===== src/rtl/alu_1bit.sv =====
// alu_1bit: single-bit ALU slice (XNOR / NOR / ADD / SUB) with registered s, cout and out_valid.
// Optional macro ALU_1BIT_STICKY_EN adds sticky_clr / sticky_cout (sticky OR of registered cout).
module alu_1bit #(
  parameter logic RESET_S    = 1'b0,
  parameter logic RESET_COUT = 1'b0
) (
  input  logic       clk,
  input  logic       rst_n,
  input  logic       in_valid,
  input  logic       a,
  input  logic       b,
  input  logic       cin,
  input  logic [1:0] op,
`ifdef ALU_1BIT_STICKY_EN
  input  logic       sticky_clr,
  output logic       sticky_cout,
`endif
  output logic       s,
  output logic       cout,
  output logic       out_valid
);

  // Handshake: valid-only. a/b/cin/op are taken on any rising edge with in_valid=1, and the
  // result appears with out_valid=1 for exactly one cycle after that edge. There is no ready.

  typedef enum logic [1:0] {
    OP_XNOR = 2'b00,
    OP_NOR  = 2'b01,
    OP_ADD  = 2'b10,
    OP_SUB  = 2'b11
  } op_e;

  op_e  op_sel;
  logic b_eff;
  logic s_next;
  logic cout_next;

  assign op_sel = op_e'(op);

  // SUB is a + ~b + cin, so it shares the full-adder path with an inverted b.
  always_comb begin
    s_next    = 1'b0;
    cout_next = 1'b0;
    b_eff     = b;
    case (op_sel)
      OP_XNOR: s_next = ~(a ^ b);
      OP_NOR:  s_next = ~(a | b);
      OP_ADD: begin
        s_next    = a ^ b_eff ^ cin;
        cout_next = (a & b_eff) | (a & cin) | (b_eff & cin);
      end
      OP_SUB: begin
        b_eff     = ~b;
        s_next    = a ^ b_eff ^ cin;
        cout_next = (a & b_eff) | (a & cin) | (b_eff & cin);
      end
      default: begin
        s_next    = 1'b0;
        cout_next = 1'b0;
      end
    endcase
  end

  always_ff @(posedge clk or negedge rst_n) begin
    if (!rst_n) begin
      s         <= RESET_S;
      cout      <= RESET_COUT;
      out_valid <= 1'b0;
    end else begin
      out_valid <= in_valid;
      if (in_valid) begin
        s    <= s_next;
        cout <= cout_next;
      end
    end
  end

`ifdef ALU_1BIT_STICKY_EN
  // Clear wins over a simultaneous set so software never loses a clear request.
  always_ff @(posedge clk or negedge rst_n) begin
    if (!rst_n) begin
      sticky_cout <= 1'b0;
    end else if (sticky_clr) begin
      sticky_cout <= 1'b0;
    end else if (in_valid && cout_next) begin
      sticky_cout <= 1'b1;
    end
  end
`endif

endmodule


===== config.mk =====
export PLATFORM = asap7
export DESIGN_NAME = alu_1bit
export DESIGN_NICKNAME = d
export VERILOG_FILES = /design/src/rtl/alu_1bit.sv
export SDC_FILE = /design/constraint.sdc
export NUM_CORES = 1
export LEC_CHECK = 0
export ABC_AREA = 1
export BUFFER_PORTS_ARGS = -buffer_cell BUFx4_ASAP7_75t_R
export CORE_AREA = 1 1 5.1 5.3
export CORNER = BC
export CTS_BUF_LIST = BUFx8_ASAP7_75t_R
export DETAILED_ROUTE_END_ITERATION = 12
export DIE_AREA = 0 0 6.1 6.3
export PLACE_DENSITY = 0.59
export SYNTH_ARGS = -nofsm -noshare
export SYNTH_HDL_FRONTEND = slang
export SYNTH_SLANG_ARGS = --single-unit

===== constraint.sdc =====
# times in ps, capacitances in fF
create_clock -name clk -period 90 [get_ports clk]
set_clock_uncertainty 10 [all_clocks]
set_input_delay 4.5 -clock clk [delete_from_list [all_inputs] [get_ports clk]]
set_output_delay 4.5 -clock clk [all_outputs]
set_load 0.5 [all_outputs]

Word-level counts from Yosys, hierarchy flattened
Index checks and enable logic that the tools add are counted. W data, S select, Z words.

Register bits: 3. Bits in latches: 0. Memory bits (writable): 0. Memory bits (read-only): 0. Memories kept: 0.

Add/subtract/negate cells: 0. Multipliers: 0. Div/mod/pow operators: 0. $lt $le $gt $ge: 0. Equal/unequal tests: 3. Shifts and indexed selects: 0. Muxes and demuxes: 2. Bitwise operators: 17. Reduce and logical (&&, ||, !) cells: 1.

Operators with widths (count): $and A1 B1 Y1 (5); $or A1 B1 Y1 (5); $eq A2 B2 Y1 const B (2); $pmux W1 S4 (1); $xor A1 B1 Y1 (4); $not A1 Y1 (3); $eq A2 B1 Y1 const B (1); $logic_not A2 Y1 (1); $pmux W1 S2 (1).

Depth between registers and ports, before layout
Gate-level depths: netlist of run 1.

Depth after elaboration: 5. Gate-level depth with buffers: 6. Mapped depth without buffers: 5.

Worst setup path after synthesis of run 1
No wires, ideal clock.

Path kind: input -> register. Start: in a. End: reg s. Library setup time: 15.0 ps. Data arrival time: 64.7 ps. Data required time: 65.0 ps. Slack: 0.3 ps. Stages: 5. Path buffers: 1. Path through: BUFx6f -> XOR2x1 -> NOR2x1 -> NOR2x1 -> OAI21x1.

Cells in the longest elaborated chain, start to end: 3. Elaborated cells between the ends (all ways): 8.

RTL lines: from (decl) (RTL line 10) `input logic a,`; $xor A1 B1 Y1, or another cell as far along (2 in series) (RTL line 54) `s_next = a ^ b_eff ^ cin;`; $pmux W1 S4 * (RTL line 45) `case (op_sel)`; to (signal assigned) (RTL line 72) `s <= s_next;`; to (decl) (RTL line 18) `output logic s,`.

Mark *: on every way between the ends. The rest lies on a longest branch, timed or not. A chain may end at the register's enable or synchronous reset.

Worst setup path after layout of run 1
Start: reg s. End: out s.

No word-level cell between the ends.

==> impl_results.md, run 1 <==
* Outcome: finished, violations left
* Failing checks: setup timing
* Routed WL at 84 um
* Power per Cell Area at 40220 nW/um^2
* Port bufs at 10
* Worst r2r path cells at 4
* CTS clock-pin slew for the worst setup and hold paths at 6 ps
* Wirelength per Cell at 0.8571 um
* Total of max-cap violations at 0
* Yosys warning count at 1
* CTS sink count at 3
* DR WL M4 at 10 um
* CP required at 76 ps
* Top cell type's share of synthesized area at 0.2635
* Post-synthesis sequential area ratio at 0.2635
* Wire length of the first global-routing pass at 163 um
* R2R setup slack at -11 ps
* Max Slew Vio Count at 0
* Inserted Diodes at 0
* Mapped Area at 4.316 sq um
* Max IR drop VDD at 10.56 mV
* Commonest non-fill, non-tap cells in the layout: BUFx2, INVx1, BUFx3, OAI21x1, BUFx4
* Violation count after the first detailed-routing iteration at 0
* Compound-cell area share of the yosys netlist at 0.2770
* Share of layout cells above drive strength 1 at 0.5147
* Vias in the first global route at 411
* Hold path start: a
* Initial Util at 0.2631
* Fin crit period at 107.8 ps
* H-tree levels at 1
* Pre-Repair DR Iteration Count at 1
* Simple-Gate Fraction of Synth Area at 0.2568
* Root Buffer: BUFx8
* Die H at 6.300 um
* Worst-path maximum fanout at 2
* Final total power at 0.0003254 W
* Startpoint Class: register
* ANT nets after route at 0
* Yosys cell types at 13
* Final setup viols at 5
* Period utilization at 1.198
* Top Ports at 11
* Largest family of logic cells by synthesized area: compound AO/OA/AOI/OAI gates
* Crit-path slowest cell: DFFASRHQNx1
* Leakage power at 4.270 nW
* Slowest stage delay, CP at 38 ps
* Unrepaired setup endpoints after global routing: yes
* Site Rows at 15
* GRT overflow at 0
* Post-synthesis adder-cell area fraction at 0
* Layout net count at 77
* Critical path class: register to output pin
* #FFs+latches synth at 3
* CP cell instances: INVx1 > BUFx4f
* Largest net degree at the start of global routing at 7
* Mapped Cells at 37
* Critical path's top delay family: flip-flops
* Crit path DAT at 93 ps
* Wl on M2 at 28 um
* Hold crit path type: input pin to register
* Critical Path Sink Type: output pin
* Final WS setup at -17.83 ps
* CTS Buf Count at 3
* DIE AREA at 38.43 sq um
* WHS at 1.551 ps
* Worst-Skew Late Latency at 30 ps
* M3 WL post-DR at 43 um
* Rel. slew slack at 0.9098
* Largest cells by area after synthesis: DFFASRHQNx1, OAI21x1, NAND2x1, NOR2x1, INVx1
* DIE WIDTH at 6.100 um
* RR Startpoint: s
* Slew @ Worst Pin at 28.86 ps
* Clock Path Buffers at 2
* Core Region at 16.40 sq um
* Largest area contributor in the netlist: DFFASRHQNx1
* Final Hold Viols at 0
* Drc violations at 0
* DP HPWL at 61.80 um
* Post-synthesis xor/xnor area fraction at 0.04054
* TritonCTS clock tree: done
* Routed vias at 395
* Average via count per standard cell at 4.031
* Dpl ws at -11.95 ps
* Hold Crit Depth at 5
* Mean Syn Cell Area at 0.1166 sq um
* Final Wtd Congestion at 0.4573
* Most common cell after layout, fill and taps aside: BUFx2
* Peak Freq at 9.274 GHz
* CP bufs+invs at 2
* Hold EP: cout
* GRT Total Usage at 0.03405
* Fill cell count at 97
* Layout area overhead at 87.49%
* R2R Path End: s
## registers in the layout, summed over array words and instances (netlist names)
register,count
s,1
out_valid,1
cout,1
## logic make-up after synthesis
kind of cell	count (synthesis)
AOI/OAI and AO/OA	10
DFF	3
xor gates and xnor gates	1
other	1
and+or+nand+nor	12
buffers and inverters	10
## power breakdown
part / total, W / switching [W] / internal [W]
registers: 0.0000470 / 0.00000153 / 0.0000455
logic: 0.0000943 / 0.0000443 / 0.0000500
clock network: 0.000184 / 0.0000321 / 0.000152
## area by class of cell
class / count / area, sq um / share of cell area
Timing Repair Buffer: 27 / 2.420 / 0.2991
Multi-Input combinational cell: 23 / 2.595 / 0.3207
Inverter: 8 / 0.3645 / 0.04505
Tie cell: 3 / 0.1312 / 0.01622
Clock buffer: 3 / 0.5249 / 0.06486
Tap cell: 30 / 0.8748 / 0.1081
Sequential cell: 3 / 1.137 / 0.1405
Clock inverter: 1 / 0.04374 / 0.005405
## worst register-to-register path: cells and delay by family (launching register included)
kind | cells | stage delay [ps]
compound gates | 1 | 6
buf+inv | 2 | 27
flops | 1 | 38
simple gates | 1 | 7
## cell usage after synthesis (all sizes together)
library cell	n
NAND2	5
XOR2	1
OAI22	1
NOR2	6
DFFASRHQN	3
AOI21	2
OAI21	7
BUF	2
TIEHI	1
INV	8
AND2	1
## how the worst max path moves through the flow
stage / startpoint / to / cells after the start / slack (ps)
floorplan: a / s / 5 / 0.3
global placement: cin / s / 6 / -12
detailed placement: cin / s / 6 / -12
CTS: cout / cout / 2 / -17
global route: s / s / 2 / -22
finish: s / s / 2 / -18
## routing by layer
metal / part of all wire / track usage
M6: 0 / 0
M2: 0.33 / 0.05840
M4: 0.12 / 0.02638
M3: 0.51 / 0.06672
M5: 0.012 / 0.01632
M7: 0 / 0
## through the flow
step / util / area, sq um / instances / setup TNS [ps]
after detailed placement: 0.3982 / 6.532 / 83 / -20.11
after CTS: 0.4898 / 8.034 / 98 / -66.52
after floorplan: - / 4.403 / 39 / 0
after global routing: 0.4933 / 8.092 / 98 / -86.37
after global placement: 0.3982 / 6.532 / 83 / -19.41
final: 0.4933 / 8.092 / 98 / -69.22
## what timing repair did
item                       CTS  global route
pin swaps                    1             0
setup endpoints to repair    3             5
hold buffers                 9             0
setup buffers                2             0
resized for setup            4             1
hold endpoints to repair     6             0
Note: power is estimated with default switching activity, not from simulation.
==> run 2, diff against run 1 <==
--- a/config.mk
+++ b/config.mk
@@ -6,13 +6,13 @@
 export NUM_CORES = 1
 export LEC_CHECK = 0
 export ABC_AREA = 1
-export BUFFER_PORTS_ARGS = -buffer_cell BUFx4_ASAP7_75t_R
 export CORE_AREA = 1 1 5.1 5.3
 export CORNER = BC
 export CTS_BUF_LIST = BUFx8_ASAP7_75t_R
 export DETAILED_ROUTE_END_ITERATION = 12
 export DIE_AREA = 0 0 6.1 6.3
-export PLACE_DENSITY = 0.59
+export DONT_BUFFER_PORTS = 1
+export PLACE_DENSITY = 0.52
 export SYNTH_ARGS = -nofsm -noshare
 export SYNTH_HDL_FRONTEND = slang
 export SYNTH_SLANG_ARGS = --single-unit
==> impl_results.md, run 2 (synthesis results as in run 1) <==
* Outcome: finished, violations left
* Failing checks: setup timing
* Critical path class: register to output pin
* Worst-path maximum fanout at 2
* Drc violations at 0
* Wirelength per Cell at 0.8261 um
* Max Slew Vio Count at 0
* Top flop regs: cout x1, out_valid x1, s x1
* Peak Freq at 10.77 GHz
* CTS clock-pin slew for the worst setup and hold paths at 6 ps
* Top Ports at 11
* CP bufs+invs at 1
* Worst-Skew Late Latency at 30 ps
* CTS sink count at 3
* DP HPWL at 60.10 um
* Violation count after the first detailed-routing iteration at 0
* Initial Util at 0.2631
* ANT nets after route at 0
* Root Buffer: BUFx8
* Routed vias at 360
* Vias in the first global route at 375
* Final setup TNS at -5.651 ps
* Pre-Repair DR Iteration Count at 1
* Clock Path Buffers at 2
* Wire length of the first global-routing pass at 136 um
* Slew @ Worst Pin at 26.80 ps
* Crit-path slowest cell: DFFASRHQNx1
* Final Hold Viols at 0
* Unrepaired setup endpoints after global routing: yes
* Final WS setup at -2.864 ps
* Core Region at 16.40 sq um
* Startpoint Class: register
* Dpl ws at 2.776 ps
* TritonCTS clock tree: done
* Period utilization at 1.032
* Power per Cell Area at 41900 nW/um^2
* Port bufs at 0
* Layout net count at 71
* Inserted Diodes at 0
* Max IR drop VDD at 14.27 mV
* Final setup viols at 3
* H-tree levels at 1
* GRT overflow at 0
* Largest net degree at the start of global routing at 7
* Total of max-cap violations at 0
* DP Cell Count at 67
* Critical Path Sink Type: output pin
* DIE AREA at 38.43 sq um
* CP cell instances: INVx1
* M3 WL post-DR at 35 um
* Share of layout cells above drive strength 1 at 0.4355
* Layout area overhead at 64.18%
* Wl on M2 at 29 um
* CTS resizes at 0
* Final Non-Filler Cells at 92
* Slowest stage delay, CP at 37 ps
* DR WL M4 at 9 um
* DIE WIDTH at 6.100 um
* Postcts setup bufs at 0
* Commonest non-fill, non-tap cells in the layout: BUFx2, INVx1, OAI21x1, NOR2x1, NAND2x1
* Hold crit path type: input pin to register
* Rel. slew slack at 0.9163
* Most common cell after layout, fill and taps aside: BUFx2
* Leakage power at 3.355 nW
* CP required at 76 ps
* CTS Buf Count at 3
* GRT Total Usage at 0.02828
* Die H at 6.300 um
* Critical path's top delay family: flip-flops
* Fin crit period at 92.86 ps
* Routed WL at 76 um
* Site Rows at 15
* Average via count per standard cell at 3.913
* Final Wtd Congestion at 0.4739
* Crit path DAT at 78 ps
[run 2: cell count changes in the layout (fill, tap and decap cells not counted), sizes merged]
cell  delta
BUF      -6
[run 2: timing repair]
action,in CTS,in global routing
hold buffers,21,0
endpoints found under the hold margin,6,0
setup endpoints to repair,3,3
[run 2: path summary, 6_finish.rpt]
check | startpoint | to | slack, ps | cells past startpoint
setup / recovery | s | s | -3 | 1
setup reg to reg | s | s | 3 | 3
hold / removal | b | cout | 2 | 6
min in group asynchronous | rst_n | out_valid | 3 | 5
max in group asynchronous | rst_n | s | 56 | 5
hold reg to reg | s | s | 38 | 3
[run 2: power breakdown]
group / total [W] / leakage [nW] / switching, W / internal, W
logic: 0.0000673 / 2.54 / 0.0000365 / 0.0000308
clock network: 0.000183 / 0.473 / 0.0000306 / 0.000152
registers: 0.0000469 / 0.345 / 0.00000141 / 0.0000455
total: 0.000297 / 3.36 / 0.0000685 / 0.000228
[run 2: area by class of cell]
type	instances	area, sq um
tap	30	0.8748
sequential	3	1.137
multi-input combinational	23	2.479
timing repair buffer	21	1.531
clock buffer	3	0.5249
tie	3	0.1312
fill	94	9.317
inverter	8	0.3645
clock inverter	1	0.04374
[run 2: worst reg2reg max path, delay by kind of cell (launching register included)]
kind,cells,stage delay [ps]
compound gates,1,6
buf+inv,1,11
flops,1,37
simple gates,1,9
[run 2: metrics by stage]
stage | cell area [sq um] | hold slack, ps | util | power, W
final | 7.086 | 2.137 | 0.4320 | 0.0002969
after global routing | 7.086 | 4.172 | 0.4320 | 0.0003038
after CTS | 7.086 | 1.605 | 0.4320 | 0.0002989
after detailed placement | 4.986 | -22.34 | 0.3040 | 0.00008436
after global placement | 4.986 | -22.34 | 0.3040 | 0.00008411
after floorplan | 4.403 | -22.40 | - | 0.00009063
[run 2: routing by layer]
metal | track usage | up-vias | part of all wire
M6 | 0 | 0 | 0
M3 | 0.05045 | 12 | 0.46
M2 | 0.05225 | 189 | 0.38
M7 | 0 | - | 0
M1 | - | 156 | -
M4 | 0.02638 | 3 | 0.12
M5 | 0.01197 | 0 | 0.026
==> run 3, diff against run 2 <==
--- a/config.mk
+++ b/config.mk
@@ -13,6 +13,7 @@
 export DIE_AREA = 0 0 6.1 6.3
 export DONT_BUFFER_PORTS = 1
 export PLACE_DENSITY = 0.52
+export REMOVE_ABC_BUFFERS = 1
 export SYNTH_ARGS = -nofsm -noshare
 export SYNTH_HDL_FRONTEND = slang
 export SYNTH_SLANG_ARGS = --single-unit
==> impl_results.md, run 3 (synthesis results as in run 1) <==
* Peak Freq at 10.73 GHz
* Period utilization at 1.035
* Final Cell Area at 7.086 sq um
* Hold crit path type: input pin to register
* Final total power at 0.0002974 W
* Internal power at 0.0002283 W
* Wire length of the first global-routing pass at 144 um
* Slowest stage delay, CP at 37 ps
* Outcome: finished, violations left
* Fin crit period at 93.18 ps
* Worst-path maximum fanout at 2
* Critical path class: register to output pin
* Leakage power at 3.355 nW
* Unrepaired setup endpoints after global routing: yes
* M4 Use GR at 0.02408
* Routed vias at 365
* Critical path's top delay family: flip-flops
* Crit-path slowest cell: DFFASRHQNx1
* Slew @ Worst Pin at 25.64 ps
* H-tree levels at 1
* Final Hold Viols at 0
* Fill cell count at 94
* Worst Setup SP: s
* Root Buffer: BUFx8
* Max IR drop VDD at 10.78 mV
* Clock network fraction of total power at 0.615
* DIE AREA at 38.43 sq um
* Drc violations at 0
* Worst r2r path cells at 3
* Crit path DAT at 79 ps
* M3 WL post-DR at 39 um
* Power per Cell Area at 41970 nW/um^2
* Top flop regs: cout x1, out_valid x1, s x1
* DR WL M4 at 13 um
* CP endpoint: s
* Critical Path Sink Type: output pin
* Worst-Skew Late Latency at 30 ps
* Total of max-cap violations at 0
* Port bufs at 0
* Rel. slew slack at 0.9199
* Vias in the first global route at 391
* Clock Path Buffers at 2
* TritonCTS clock tree: done
* Sequential cell area at 1.137 sq um
* Core Region at 16.40 sq um
* Failing checks: setup timing
* M2 GRT Util at 0.04723
* R2R Path End: s
* Comb pwr share at 0.228
* GRT busiest layer: M3
* GRT Total Usage at 0.03137
* GRT M3 Usage at 0.06103
* R2R setup slack at 3 ps
* Share of layout cells above drive strength 1 at 0.4355
* Top Ports at 11
* CTS Buf Count at 3
* Commonest non-fill, non-tap cells in the layout: BUFx2, INVx1, OAI21x1, NOR2x1, NAND2x1
* Pre-Repair DR Iteration Count at 1
* Wirelength per Cell at 0.9022 um
* Max Slew Vio Count at 0
* Layout net count at 71
* Post-DP Area at 4.986 sq um
* DIE WIDTH at 6.100 um
* Multi-input gate area at 2.479 sq um
* Sw Ratio at 0.2322
* Layout area overhead at 64.18%
* GRT overflow at 0
* Final setup TNS at -6.132 ps
* Final setup viols at 2
* Violation count after the first detailed-routing iteration at 0
* Site Rows at 15
* Initial Util at 0.2631
* Startpoint Class: register
* ANT nets after route at 0
* CP cell instances: INVx1
* Wl on M2 at 27 um
* DP HPWL at 55.90 um
* Final Wtd Congestion at 0.4708
* Final WS setup at -3.178 ps
* CTS clock-pin slew for the worst setup and hold paths at 7 ps
* Sequential group share of total power at 0.158
* CP required at 76 ps
* Critical path depth at 1
* Inserted Diodes at 0
* Average via count per standard cell at 3.967
* CTS sink count at 3
* Die H at 6.300 um
* CP bufs+invs at 1
* RR Startpoint: s
* NetSw at 0.00006905 W
* Routed WL at 83 um
* Largest net degree at the start of global routing at 7
* Most common cell after layout, fill and taps aside: BUFx2
## run 3: cell counts in the layout (fill, tap and decap cells not counted)
No cell type changed its count.
## run 3: timing repair
item	CTS	global route
endpoints found under the hold margin	6	0
hold buffers	21	0
gates resized for setup	0	0
setup buffers	0	0
setup endpoints to repair	2	3
## run 3: worst min path at each step
stage	from	to	slack (ps)	cells after the start
2_1_floorplan	rst_n	cout	-22	0
4_1_cts	b	cout	1	6
6_report	a	cout	2	4
5_1_grt	rst_n	out_valid	3	5
3_3_place_gp	rst_n	cout	-22	0
3_5_place_dp	rst_n	cout	-22	0
## run 3: stage by stage
step                  util  instances  worst slack (ps)  hold slack (ps)
floorplan                -         37             5.644           -22.40
global route        0.4320         92            -4.458            3.361
finish              0.4320         92            -3.178            2.063
CTS                 0.4320         92            -3.939            1.411
detailed placement  0.3040         67             2.753           -22.34
global placement    0.3040         67             3.447           -22.34
## run 3: area by class of cell
cell class / count / area share
clock buffer: 3 / 0.07407
tie: 3 / 0.01852
clock inverter: 1 / 0.006173
timing repair buffer: 21 / 0.2160
tap: 30 / 0.1235
multi-input combinational: 23 / 0.3498
inverter: 8 / 0.05144
sequential: 3 / 0.1605
## run 3: per-layer routing
metal | vias to the layer above | part of all wire
M7 | - | 0
M3 | 19 | 0.47
M4 | 5 | 0.16
M6 | 0 | 0
M5 | 0 | 0.036
M2 | 185 | 0.33
M1 | 156 | -
## run 3: power by group through the flow
stage	clock network (W)	logic, W	registers [W]
after floorplan	0	0.0000347	0.0000473
after global placement	0	0.0000366	0.0000474
after detailed placement	0	0.0000368	0.0000474
after CTS	0.000185	0.0000678	0.0000469
after global routing	0.000188	0.0000715	0.0000469
final	0.000183	0.0000677	0.0000468
